**src/rtl/neuron_pkg.sv**
```systemverilog
// Shared definitions for the neuron spike interface: drain FSM states, default
// sizing constants and the channel-index width rule used by encoder and decoder.
package neuron_pkg;

    typedef enum logic {
        ACCUM = 1'b0,
        DRAIN = 1'b1
    } drain_state_e;

    localparam int NUM_CH_DEF      = 4;
    localparam int WINDOW_LOG2_DEF = 8;
    localparam int CNT_W_DEF       = 8;

    // Both ends of the spike link must size spike_ch identically.
    function automatic int ch_idx_w(input int num_ch);
        return (num_ch > 1) ? $clog2(num_ch) : 1;
    endfunction

endpackage

```
**src/rtl/spike_rate_decoder_if.sv**
```systemverilog
// Rate readout stream of the spike rate decoder: one (channel, rate) entry per
// valid/ready transfer. The decoder is the master, the consumer the slave.
interface spike_rate_decoder_if #(
    parameter int NUM_CH = neuron_pkg::NUM_CH_DEF,
    parameter int CNT_W  = neuron_pkg::CNT_W_DEF
) ();
    localparam int CH_W = neuron_pkg::ch_idx_w(NUM_CH);

    logic             rate_valid;
    logic             rate_ready;
    logic [CH_W-1:0]  rate_ch;
    logic [CNT_W-1:0] rate;

    modport master (output rate_valid, output rate_ch, output rate, input rate_ready);
    modport slave  (input rate_valid, input rate_ch, input rate, output rate_ready);

endinterface

```
**src/rtl/spike_rate_decoder_sat_counter.sv**
```systemverilog
// Per-channel saturating spike counter with synchronous clear (boxcar window)
// and synchronous halve (leaky window), both applied to the post-increment value.
module sat_counter #(
    parameter int CNT_W = 8
) (
    input  logic             clk,
    input  logic             rst_n,
    input  logic             inc,
    input  logic             clr,
    input  logic             halve,
    output logic [CNT_W-1:0] cnt_next
);
    localparam logic [CNT_W-1:0] CNT_MAX = '1;

    logic [CNT_W-1:0] cnt_q;

    // Count including this cycle's spike; the snapshot samples this so a spike
    // on the last window cycle still belongs to the ending window.
    assign cnt_next = (inc && (cnt_q != CNT_MAX)) ? cnt_q + 1'b1 : cnt_q;

    always_ff @(posedge clk) begin
        if (!rst_n) begin
            cnt_q <= '0;
        end else if (clr) begin
            cnt_q <= '0;
        end else if (halve) begin
            cnt_q <= cnt_next >> 1;
        end else begin
            cnt_q <= cnt_next;
        end
    end

endmodule

```
**src/rtl/spike_rate_decoder.sv**
```systemverilog
// Converts time-multiplexed spike events into per-channel spikes-per-window rates,
// streamed out one channel at a time. LEAKY_DECODE_EN: halve instead of clear at window end.
module spike_rate_decoder
    import neuron_pkg::*;
#(
    parameter int NUM_CH      = NUM_CH_DEF,
    parameter int WINDOW_LOG2 = WINDOW_LOG2_DEF,
    parameter int CNT_W       = CNT_W_DEF,
    localparam int CH_W       = ch_idx_w(NUM_CH)
) (
    input  logic                   clk,
    input  logic                   rst_n,
    input  logic                   spike_valid,
    input  logic [CH_W-1:0]        spike_ch,
    output logic                   overrun,
    spike_rate_decoder_if.master   rate_if
);

`ifdef LEAKY_DECODE_EN
    localparam bit LEAKY = 1'b1;
`else
    localparam bit LEAKY = 1'b0;
`endif

    logic [WINDOW_LOG2-1:0] win_cnt_q;
    logic                   wend;
    logic [CNT_W-1:0]       live_next [NUM_CH];
    logic [CNT_W-1:0]       snap_q    [NUM_CH];
    drain_state_e           state_q, state_d;
    logic [CH_W-1:0]        idx_q, idx_d;
    logic                   capture;
    logic                   accept;
    logic                   overrun_q;

    always_ff @(posedge clk) begin
        if (!rst_n) begin
            win_cnt_q <= '0;
        end else begin
            win_cnt_q <= win_cnt_q + 1'b1;
        end
    end

    assign wend = &win_cnt_q;

    for (genvar i = 0; i < NUM_CH; i++) begin : g_live
        sat_counter #(.CNT_W(CNT_W)) u_cnt (
            .clk      (clk),
            .rst_n    (rst_n),
            .inc      (spike_valid && (spike_ch == CH_W'(i))),
            .clr      (wend && !LEAKY),
            .halve    (wend && LEAKY),
            .cnt_next (live_next[i])
        );
    end

    assign accept = (state_q == DRAIN) && rate_if.rate_ready;

    // NOTE: every signal written here gets a default first so no path leaves it
    // unassigned; otherwise synthesis infers a latch.
    always_comb begin
        state_d = state_q;
        idx_d   = idx_q;
        capture = 1'b0;
        unique case (state_q)
            ACCUM: begin
                if (wend) begin
                    state_d = DRAIN;
                    idx_d   = '0;
                    capture = 1'b1;
                end
            end
            DRAIN: begin
                if (accept) begin
                    idx_d = idx_q + 1'b1;
                    if (idx_q == CH_W'(NUM_CH - 1)) begin
                        state_d = ACCUM;
                    end
                end
            end
            default: state_d = ACCUM;
        endcase
    end

    always_ff @(posedge clk) begin
        if (!rst_n) begin
            state_q   <= ACCUM;
            idx_q     <= '0;
            overrun_q <= 1'b0;
        end else begin
            state_q <= state_d;
            idx_q   <= idx_d;
            if (wend && (state_q == DRAIN)) begin
                overrun_q <= 1'b1;
            end
        end
    end

    // NOTE: the snapshot buffer is reset explicitly so an abandoned drain leaves
    // no stale rates behind; it is small enough to live in flops, not RAM.
    always_ff @(posedge clk) begin
        if (!rst_n) begin
            for (int i = 0; i < NUM_CH; i++) begin
                snap_q[i] <= '0;
            end
        end else if (capture) begin
            for (int i = 0; i < NUM_CH; i++) begin
                snap_q[i] <= live_next[i];
            end
        end
    end

    // All outputs come straight from registers; rate_ready only steers next state.
    assign rate_if.rate_valid = (state_q == DRAIN);
    assign rate_if.rate_ch    = idx_q;
    assign rate_if.rate       = snap_q[idx_q];
    assign overrun            = overrun_q;

endmodule

```
**src/flat_wrapper.sv**
```systemverilog
// flat-port wrapper written by rule: the top's interface ports become plain ports
module spike_rate_decoder_flat import neuron_pkg::*;
#(
    parameter int NUM_CH      = NUM_CH_DEF,
    parameter int WINDOW_LOG2 = WINDOW_LOG2_DEF,
    parameter int CNT_W       = CNT_W_DEF,
    localparam int CH_W       = ch_idx_w(NUM_CH)
)
  (clk, rst_n, spike_valid, spike_ch, overrun, rate_if_rate_valid, rate_if_rate_ch, rate_if_rate, rate_if_rate_ready);
  spike_rate_decoder_if #(.NUM_CH(NUM_CH), .CNT_W(CNT_W)) rate_if_i ();
  input  logic clk;
  input  logic rst_n;
  input  logic spike_valid;
  input  logic [CH_W-1:0] spike_ch;
  output logic overrun;
  output wire logic [$bits(rate_if_i.rate_valid)-1:0] rate_if_rate_valid;
  output wire logic [$bits(rate_if_i.rate_ch)-1:0] rate_if_rate_ch;
  output wire logic [$bits(rate_if_i.rate)-1:0] rate_if_rate;
  input wire logic [$bits(rate_if_i.rate_ready)-1:0] rate_if_rate_ready;
  assign rate_if_rate_valid = rate_if_i.rate_valid;
  assign rate_if_rate_ch = rate_if_i.rate_ch;
  assign rate_if_rate = rate_if_i.rate;
  assign rate_if_i.rate_ready = rate_if_rate_ready;
  spike_rate_decoder #(.NUM_CH(NUM_CH), .WINDOW_LOG2(WINDOW_LOG2), .CNT_W(CNT_W)) u_core (.clk(clk), .rst_n(rst_n), .spike_valid(spike_valid), .spike_ch(spike_ch), .overrun(overrun), .rate_if(rate_if_i));
endmodule
```
**config.mk**
```make
export PLATFORM = asap7
export DESIGN_NAME = spike_rate_decoder_flat
export DESIGN_NICKNAME = d
export VERILOG_FILES = /design/src/rtl/neuron_pkg.sv /design/src/rtl/spike_rate_decoder_if.sv /design/src/rtl/spike_rate_decoder_sat_counter.sv /design/src/rtl/spike_rate_decoder.sv /design/src/flat_wrapper.sv
export SDC_FILE = /design/constraint.sdc
export NUM_CORES = 1
export LEC_CHECK = 0
export BUFFER_PORTS_ARGS = -buffer_cell BUFx2_ASAP7_75t_R
export CORE_ASPECT_RATIO = 1.4
export CORE_MARGIN = 1.2
export CORE_UTILIZATION = 50
export CORNER = TC
export DETAILED_ROUTE_END_ITERATION = 12
export GPL_ROUTABILITY_DRIVEN = 0
export PLACE_DENSITY = 0.72
export REMOVE_ABC_BUFFERS = 1
export SYNTH_ARGS = -nofsm -noshare
export SYNTH_HDL_FRONTEND = slang
export SYNTH_SLANG_ARGS = --single-unit
```
**constraint.sdc**
```tcl
# times in ps, capacitances in fF
create_clock -name clk -period 300 [get_ports clk]
set_clock_uncertainty 10 [all_clocks]
set_input_delay 15 -clock clk [delete_from_list [all_inputs] [get_ports clk]]
set_output_delay 15 -clock clk [all_outputs]
set_load 3 [all_outputs]
```
**asap7_excerpts/config.mk**
```make
# Excerpt of asap7/config.mk
# The design's config.mk overrides what is set with ?=.
export DONT_USE_CELLS          = *x1p*_ASAP7* *xp*_ASAP7*
export DONT_USE_CELLS          += SDF* ICG*
export IO_PLACER_H             ?= M4
export IO_PLACER_V             ?= M5
export MIN_ROUTING_LAYER       ?= M2
export MIN_CLK_ROUTING_LAYER   ?= M4
export MAX_ROUTING_LAYER       ?= M7
```
**asap7_excerpts/tech.lef**
```lef
# Excerpt of asap7/lef/asap7_tech_1x_201209.lef
LAYER M2
  TYPE ROUTING ;
  DIRECTION HORIZONTAL ;
  WIDTH 0.018 ;
  PITCH 0.045 0.036 ;
END M2
LAYER M3
  TYPE ROUTING ;
  DIRECTION VERTICAL ;
  PITCH 0.036 ;
  WIDTH 0.018 ;
END M3
LAYER M4
  TYPE ROUTING ;
  DIRECTION HORIZONTAL ;
  PITCH 0.048 ;
  WIDTH 0.024 ;
END M4
LAYER M5
  TYPE ROUTING ;
  DIRECTION VERTICAL ;
  PITCH 0.048 ;
  WIDTH 0.024 ;
END M5
LAYER M6
  TYPE ROUTING ;
  DIRECTION HORIZONTAL ;
  PITCH 0.064 ;
  WIDTH 0.032 ;
END M6
LAYER M7
  TYPE ROUTING ;
  DIRECTION VERTICAL ;
  PITCH 0.064 ;
  WIDTH 0.032 ;
  TYPE ROUTING ;
  DIRECTION VERTICAL ;
END M7
# Excerpt of asap7/lef/asap7sc7p5t_28_R_1x_220121a.lef
SITE asap7sc7p5t
  CLASS CORE ;
  SIZE 0.054 BY 0.270 ;
END asap7sc7p5t
```
**asap7_excerpts/setRC.tcl**
```tcl
# Excerpt of asap7/setRC.tcl
# Resistance in kohm and capacitance in fF, per um of wire. Final timing uses extracted values instead.
set_layer_rc -layer M2 -resistance 4.62311E-02 -capacitance 1.84542E-01
set_layer_rc -layer M3 -resistance 3.63251E-02 -capacitance 1.53955E-01
set_layer_rc -layer M4 -resistance 2.03083E-02 -capacitance 1.89434E-01
set_layer_rc -layer M5 -resistance 1.93005E-02 -capacitance 1.71593E-01
set_layer_rc -layer M6 -resistance 1.18619E-02 -capacitance 1.76146E-01
set_layer_rc -layer M7 -resistance 1.25311E-02 -capacitance 1.47030E-01
set_wire_rc -signal -resistance 3.23151E-02 -capacitance 1.73323E-01
set_wire_rc -clock -resistance 5.13971E-02 -capacitance 1.44549E-01
```
**asap7_excerpts/cells.lib**
```liberty
/* Parts of the Liberty data used for synthesis and timing (excerpt, values as in the source). It
   holds, for a selection of cell families, the type with the most instances after synthesis. It
   also covers part of the worst setup path after synthesis. Delay tables are given for some arcs of
   that path. Of an arc's conditions, only those that set its delay on the path are kept. Units and
   nominal conditions, the same in each file, are given once. Other cells, attributes and tables are
   omitted. */
/* asap7/lib/NLDM/asap7sc7p5t_AO_RVT_TT_nldm_211120.lib.gz */
library (asap7sc7p5t_AO_RVT_TT_nldm_211120) {
  delay_model : table_lookup;
  capacitive_load_unit (1,ff);
  leakage_power_unit : "1pW";
  time_unit : "1ps";
  voltage_unit : "1V";
  nom_temperature : 25;
  nom_voltage : 0.7;
  operating_conditions (PVT_0P7V_25C) {
    process : 1;
    temperature : 25;
    voltage : 0.7;
  }
  cell (AO21x1_ASAP7_75t_R) {
    area : 0.08748;
    leakage_power () {
      value : 121.333;
    }
    pin (Y) {
      direction : output;
      function : "(A1 * A2) + (B)";
    }
    pin (A1) {
      direction : input;
      capacitance : 0.556025;
    }
    pin (A2) {
      direction : input;
      capacitance : 0.57002;
    }
    pin (B) {
      direction : input;
      capacitance : 0.570737;
    }
  }
}
/* asap7/lib/NLDM/asap7sc7p5t_INVBUF_RVT_TT_nldm_220122.lib.gz */
library (asap7sc7p5t_INVBUF_RVT_TT_nldm_211120) {
  lu_table_template (delay_template_7x7_x1) {
    variable_1 : input_net_transition;
    variable_2 : total_output_net_capacitance;
  }
  cell (BUFx3_ASAP7_75t_R) {
    area : 0.08748;
    pin (Y) {
      direction : output;
      function : "A";
      timing () {
        related_pin : "A";
        timing_sense : positive_unate;
        timing_type : combinational;
        cell_fall (delay_template_7x7_x1) {
          index_1 ("5, 10, 20, 40, 80, 160, 320");
          index_2 ("1.44, 2.88, 5.76, 11.52, 23.04, 46.08, 92.16");
          values ( \
            "16.6395, 18.8667, 22.6254, 29.2754, 41.9648, 67.0208, 116.975", \
            "18.3329, 20.5664, 24.3236, 30.9962, 43.6936, 68.7655, 118.733", \
            "22.0225, 24.2364, 27.9728, 34.4761, 47.1618, 72.2073, 122.171", \
            "28.2286, 30.5576, 34.4179, 41.1153, 53.6814, 78.6843, 128.637", \
            "36.802, 39.3076, 43.3931, 50.3196, 63.009, 88.0221, 137.98", \
            "48.5232, 51.374, 55.7983, 62.9923, 75.8811, 100.929, 150.946", \
            "64.3952, 67.6884, 72.6856, 80.5673, 93.6845, 118.575, 168.232" \
          );
        }
      }
    }
    pin (A) {
      direction : input;
      capacitance : 0.62959;
    }
  }
  cell (INVx1_ASAP7_75t_R) {
    area : 0.04374;
    leakage_power () {
      value : 51.1588;
    }
    pin (Y) {
      direction : output;
      function : "!A";
    }
    pin (A) {
      direction : input;
      capacitance : 0.619928;
    }
  }
}
/* asap7/lib/NLDM/asap7sc7p5t_OA_RVT_TT_nldm_211120.lib.gz */
library (asap7sc7p5t_OA_RVT_TT_nldm_211120) {
  lu_table_template (delay_template_7x7_x1) {
    variable_1 : input_net_transition;
    variable_2 : total_output_net_capacitance;
  }
  cell (OAI22x1_ASAP7_75t_R) {
    area : 0.1458;
    pin (Y) {
      direction : output;
      function : "(!A1 * !A2) + (!B1 * !B2)";
      timing () {
        related_pin : "B1";
        timing_sense : negative_unate;
        timing_type : combinational;
        when : "(A1 * A2 * !B2)";
        cell_rise (delay_template_7x7_x1) {
          index_1 ("5, 10, 20, 40, 80, 160, 320");
          index_2 ("0.72, 1.44, 2.88, 5.76, 11.52, 23.04, 46.08");
          values ( \
            "12.1589, 14.997, 20.6218, 31.7974, 54.1219, 98.6756, 187.822", \
            "13.4976, 16.3431, 21.9972, 33.1611, 55.5217, 100.104, 189.222", \
            "16.0716, 18.9829, 24.6691, 35.9012, 58.2005, 102.816, 191.979", \
            "20.0724, 23.5159, 29.8229, 41.0828, 63.6485, 108.322, 197.21", \
            "25.8012, 30.104, 37.6969, 51.0261, 74.3839, 118.89, 208.129", \
            "33.9399, 39.559, 49.408, 65.8228, 93.3456, 140.7, 230.165", \
            "45.9407, 53.0924, 65.8847, 86.9499, 121.151, 178.092, 272.694" \
          );
        }
      }
    }
    pin (A1) {
      direction : input;
      capacitance : 1.07027;
    }
    pin (A2) {
      direction : input;
      capacitance : 1.2082;
    }
    pin (B1) {
      direction : input;
      capacitance : 0.978748;
    }
    pin (B2) {
      direction : input;
      capacitance : 1.12179;
    }
  }
}
/* asap7/lib/NLDM/asap7sc7p5t_SEQ_RVT_TT_nldm_220123.lib */
library (asap7sc7p5t_SEQ_RVT_TT_nldm_220123) {
  cell (DFFHQNx1_ASAP7_75t_R) {
    area : 0.2916;
    leakage_power () {
      value : 229.737;
    }
    pin (QN) {
      direction : output;
      function : "IQN";
    }
    pin (CLK) {
      direction : input;
      capacitance : 0.474736;
    }
    pin (D) {
      direction : input;
      capacitance : 0.558822;
    }
    ff (IQN,IQNN) {
      clocked_on : "CLK";
      next_state : "!D";
    }
  }
}
/* asap7/lib/NLDM/asap7sc7p5t_SIMPLE_RVT_TT_nldm_211120.lib.gz */
library (asap7sc7p5t_SIMPLE_RVT_TT_nldm_211120) {
  lu_table_template (delay_template_7x7_x1) {
    variable_1 : input_net_transition;
    variable_2 : total_output_net_capacitance;
  }
  cell (NOR2x1_ASAP7_75t_R) {
    area : 0.08748;
    leakage_power () {
      value : 82.0628;
    }
    pin (Y) {
      direction : output;
      function : "(!A * !B)";
    }
    pin (A) {
      direction : input;
      capacitance : 1.00136;
    }
    pin (B) {
      direction : input;
      capacitance : 1.01718;
    }
  }
  cell (OR3x1_ASAP7_75t_R) {
    area : 0.08748;
    pin (Y) {
      direction : output;
      function : "(A) + (B) + (C)";
      timing () {
        related_pin : "C";
        timing_sense : positive_unate;
        timing_type : combinational;
        cell_fall (delay_template_7x7_x1) {
          index_1 ("5, 10, 20, 40, 80, 160, 320");
          index_2 ("0.72, 1.44, 2.88, 5.76, 11.52, 23.04, 46.08");
          values ( \
            "27.9606, 31.5357, 37.4773, 47.77, 66.8839, 104.335, 178.991", \
            "29.074, 32.6708, 38.621, 48.8835, 68.0187, 105.477, 180.134", \
            "31.1625, 34.7543, 40.6799, 50.9759, 70.111, 107.56, 182.219", \
            "34.8504, 38.4776, 44.4442, 54.7112, 73.8859, 111.315, 185.969", \
            "40.131, 43.9123, 50.0861, 60.5315, 79.814, 117.305, 191.944", \
            "47.9471, 51.9898, 58.5046, 69.3361, 88.8213, 126.511, 201.259", \
            "60.1479, 64.6324, 71.6151, 82.9485, 102.859, 140.383, 215.225" \
          );
        }
      }
    }
    pin (A) {
      direction : input;
      capacitance : 0.591509;
    }
    pin (B) {
      direction : input;
      capacitance : 0.553062;
    }
    pin (C) {
      direction : input;
      capacitance : 0.553348;
    }
  }
}
```
; ---- Cells and area after synthesis, for the excerpt's cell types
[synth_cells_by_type]
columns = lib_cell, count, total_area_um2
row1 = DFFHQNx1, 78, 22.745
row2 = INVx1, 41, 1.793
row3 = NOR2x1, 27, 2.362
row4 = AO21x1, 25, 2.187
row5 = OR3x1, 17, 1.487
row6 = OAI22x1, 12, 1.750
row7 = BUFx3, 4, 0.350
row8 = other types (20), 166, 17.671
row9 = total, 370, 50.345

; ---- Slew, load and delay along the worst setup path after synthesis
; Ideal clock, no wire load.
[synth_path_start]
path_type = reg2reg
launch_clock_arrival_ps = 0.0
[synth_path_arcs]
columns = lib_cell, arc, edges, in_slew_ps, fanout, load_cap_fF, cell_delay_ps, out_arrival_ps
row1 = DFFHQNx1, CLK to QN, rise to fall, 0.0, 5, 3.67, 60.6, 60.6
row2 = OR4x1, A to Y, fall to fall, 40.0, 5, 3.52, 53.6, 114.2
row3 = OR5x1, E to Y, fall to fall, 33.0, 1, 0.63, 49.9, 164.2
row4 = BUFx3, A to Y, fall to fall, 15.5, 8, 6.23, 26.9, 191.1
row5 = OR3x1, C to Y, fall to fall, 18.5, 3, 2.59, 39.2, 230.2
row6 = BUFx3, A to Y, fall to fall, 25.0, 10, 9.79, 34.2, 264.4
row7 = OAI22x1, B1 to Y, fall to rise, 26.4, 1, 0.56, 16.7, 281.1
[synth_capture]
arrival_ps = 281.1
required_time_ps = 268.8
path_slack_ps = -12.3

==> results.sh <==
export IMPL_nets=411
export IMPL_hold_depth=4
export IMPL_hold_violations=0
export IMPL_cp_required_ps=341
export IMPL_crit_buf_inv=1
export IMPL_post_place_ws_ps=8.63
export IMPL_grt_setup_unrepaired="false"
export IMPL_grt_pass1_vias=3083
export IMPL_tightest_slew_ps=73.0
export IMPL_endpoint_kind="flop"
export IMPL_setup_slack_ps=8.80
export IMPL_cts_setup_buffers=0
export IMPL_status="finished, final reports clean"
export IMPL_worstSetupStartpointType="flop"
export IMPL_critical_path_top_delay_family="simple AND/OR/NAND/NOR gates"
export IMPL_fillCellCount=533
export IMPL_synth_cells=370
export IMPL_pwr_density_cell_mw_per_mm2=9840
export IMPL_start_util_pct=51.5
export IMPL_rr_worst_depth=5
export IMPL_dieArea_um2=155
export IMPL_multiInputGateArea_um2=24.5
export IMPL_p_leak_nw=53.6
export IMPL_slowest_stage="OR5x1"
export IMPL_slew_limit_headroom_pct=77.2
export IMPL_dp_hpwl_um=623
export IMPL_regArea_um2=22.8
export IMPL_via_count=3277
export IMPL_syn_to_final_growth_pct=13.4
export IMPL_postRouteAntennaNets=0
export IMPL_cp_arrival_ps=332
export IMPL_antenna_diode_count=0
export IMPL_maxSlewViolCount=0
export IMPL_post_route_drc_count=0
export IMPL_wl_m2_um=335
export IMPL_crit_type="reg2reg"
export IMPL_numPortBuffers=17
export IMPL_cts_root_buf="BUFx4"
export IMPL_hold_class="in2reg"
export IMPL_drive_gt1_share_pct=31.2
export IMPL_grt_max_degree=33
export IMPL_synth_main_ff_cell="DFFHQNx1"
export IMPL_synth_area_um2=50.3
export IMPL_critPathMaxStageDelay_ps=70
export IMPL_finalSetupViolCount=0
export IMPL_cp_depth=5
export IMPL_dr_pass1_iters=4
export IMPL_synthArstFlopShare_pct=0
export IMPL_clock_fmax_ghz=3.43
export IMPL_die_h_um=14.3
export IMPL_clock_sinks=78
export IMPL_overflow=0
export IMPL_avgSynthCellArea_um2=0.136
export IMPL_routed_wl_um=858
export IMPL_drv_cap=0
export IMPL_cts_tree="built"
export IMPL_clkLatencyLatePin_ps=63
export IMPL_dr_wl_m4_um=69
export IMPL_fin_crit_sh_pct=97.1
export IMPL_drt_initial_drc_count=48
export IMPL_synth_seq_cells=78
export IMPL_grt_pass1_wl_mm=1.43
export IMPL_period_needed_ps=291
export IMPL_wl_per_cell_um=1.73
export IMPL_cts_path_max_buffers=2
export IMPL_cts_made_buffers=9
export IMPL_ctsHtreeMaxLevel=3
export IMPL_ir_drop_v=0.00379
export IMPL_num_rows=43
export IMPL_grtUsageTotal_pct=7.01
export IMPL_path_clk_slew_ps=24
export IMPL_yosysWarnings=1
export IMPL_worstPathMaxFanout=13
export IMPL_power_mw=0.561
export IMPL_viasPerCell=6.61
export IMPL_ios=18
export IMPL_core_um2=97.8
export IMPL_path_cells="OR4x1, OR5x1, NOR3x1, BUFx3, AO32x1"
export IMPL_ys_types=27
export IMPL_wl_m3_um=440
export IMPL_final_common_cell="DFFHQNx1"
export IMPL_final_cell_mix="DFFHQNx1, INVx1, NOR2x1"
export IMPL_tns_ps=0
export IMPL_ys_seq_area_share_pct=45.2
export IMPL_dieWidth_um=10.9
==> worst paths after layout <==
check	from	endpoint	slack (ps)
max	u_core.win_cnt_q[3]	u_core.snap_q[1][0]	9
min reg2reg	u_core.win_cnt_q[7]	u_core.win_cnt_q[7]	43
min	spike_ch[1]	u_core.snap_q[1][4]	6
max reg2reg	u_core.win_cnt_q[3]	u_core.snap_q[1][0]	9
==> registers in the layout (all words and copies together), names as in the netlist, named ones only <==
signal and flops:
u_core.g_live.u_cnt.cnt_q 32, u_core.snap_q 32, u_core.win_cnt_q 8, u_core.rate_if.rate_ch 2
u_core.overrun 1, u_core.rate_if.rate_valid 1
==> per-stage QoR <==
step                hold WS, ps  area [µm²]  cells  utilization, %
finish                     6.14        57.1    496            58.3
floorplan                  6.85        49.0    353               -
detailed placement         42.6        54.5    474            55.7
CTS                        4.74        57.0    496            58.3
global route               4.82        57.1    496            58.3
global placement           42.3        54.5    474            55.7
==> power breakdown <==
group | switching [mW] | internal (mW) | total [mW]
clock network | 0.101 | 0.126 | 0.227
logic | 0.0148 | 0.00962 | 0.0245
registers | 0.00142 | 0.308 | 0.310
==> cell usage after synthesis, types with 3 or more instances <==
| library cell | count | area [µm²] |
|---|---|---|
| OR5x1 | 4 | 0.467 |
| NOR2x1 | 27 | 2.36 |
| OAI21x1 | 13 | 1.52 |
| NAND2x1 | 19 | 1.66 |
| XOR2x2 | 11 | 1.76 |
| AO22x2 | 10 | 1.46 |
| OAI22x1 | 12 | 1.75 |
| AO32x1 | 8 | 0.933 |
| DFFHQNx1 | 78 | 22.7 |
| OR2x2 | 7 | 0.612 |
| OA211x2 | 9 | 1.05 |
| AO21x1 | 25 | 2.19 |
| AND3x1 | 14 | 1.22 |
| BUFx2 | 13 | 0.948 |
| INVx1 | 41 | 1.79 |
| OR3x1 | 17 | 1.49 |
| AND2x2 | 22 | 1.92 |
| OA21x2 | 7 | 0.714 |
| BUFx3 | 4 | 0.350 |
| AO22x1 | 3 | 0.394 |
| OR4x1 | 17 | 1.74 |
==> final cells by class <==
class                   count  share of cell area [%]
multi-input cells         233                    42.8
flip-flops and latches     78                    39.9
repair buffers             41                    6.00
well taps                  86                    4.39
clock buffers              15                    3.47
inverters                  42                    3.27
clock inverters             1                   0.128
==> metal layers <==
metal	vias to the layer above	global-route usage, %	share of wire [%]
M5	0	2.09	1.4
M1	1345	-	-
M6	0	0	0
M3	124	14.2	51
M4	14	2.26	8.0
M7	-	0	0
M2	1794	15.5	39
==> what timing repair did <==
action | CTS | global route
endpoints found under the setup margin | 6 | 2
gates resized for setup | 2 | 1
hold buffers | 6 | 0
endpoints found under the hold margin | 15 | 0
pin swaps | 0 | 0
==> kinds of logic after synthesis <==
kind of cell,Yosys count,share of synthesized area [%]
buf+inv,59,6.26
simple gates,130,23.7
flops,78,45.2
xor+xnor,13,4.14
compound gates,90,20.7
==> worst min-delay path, stage by stage <==
cell and delay [ps]:
BUFx2 25, OR3x1 19, AO21x1 23, OAI22x1 11
No activity file was read; power rests on OpenSTA's default activity.
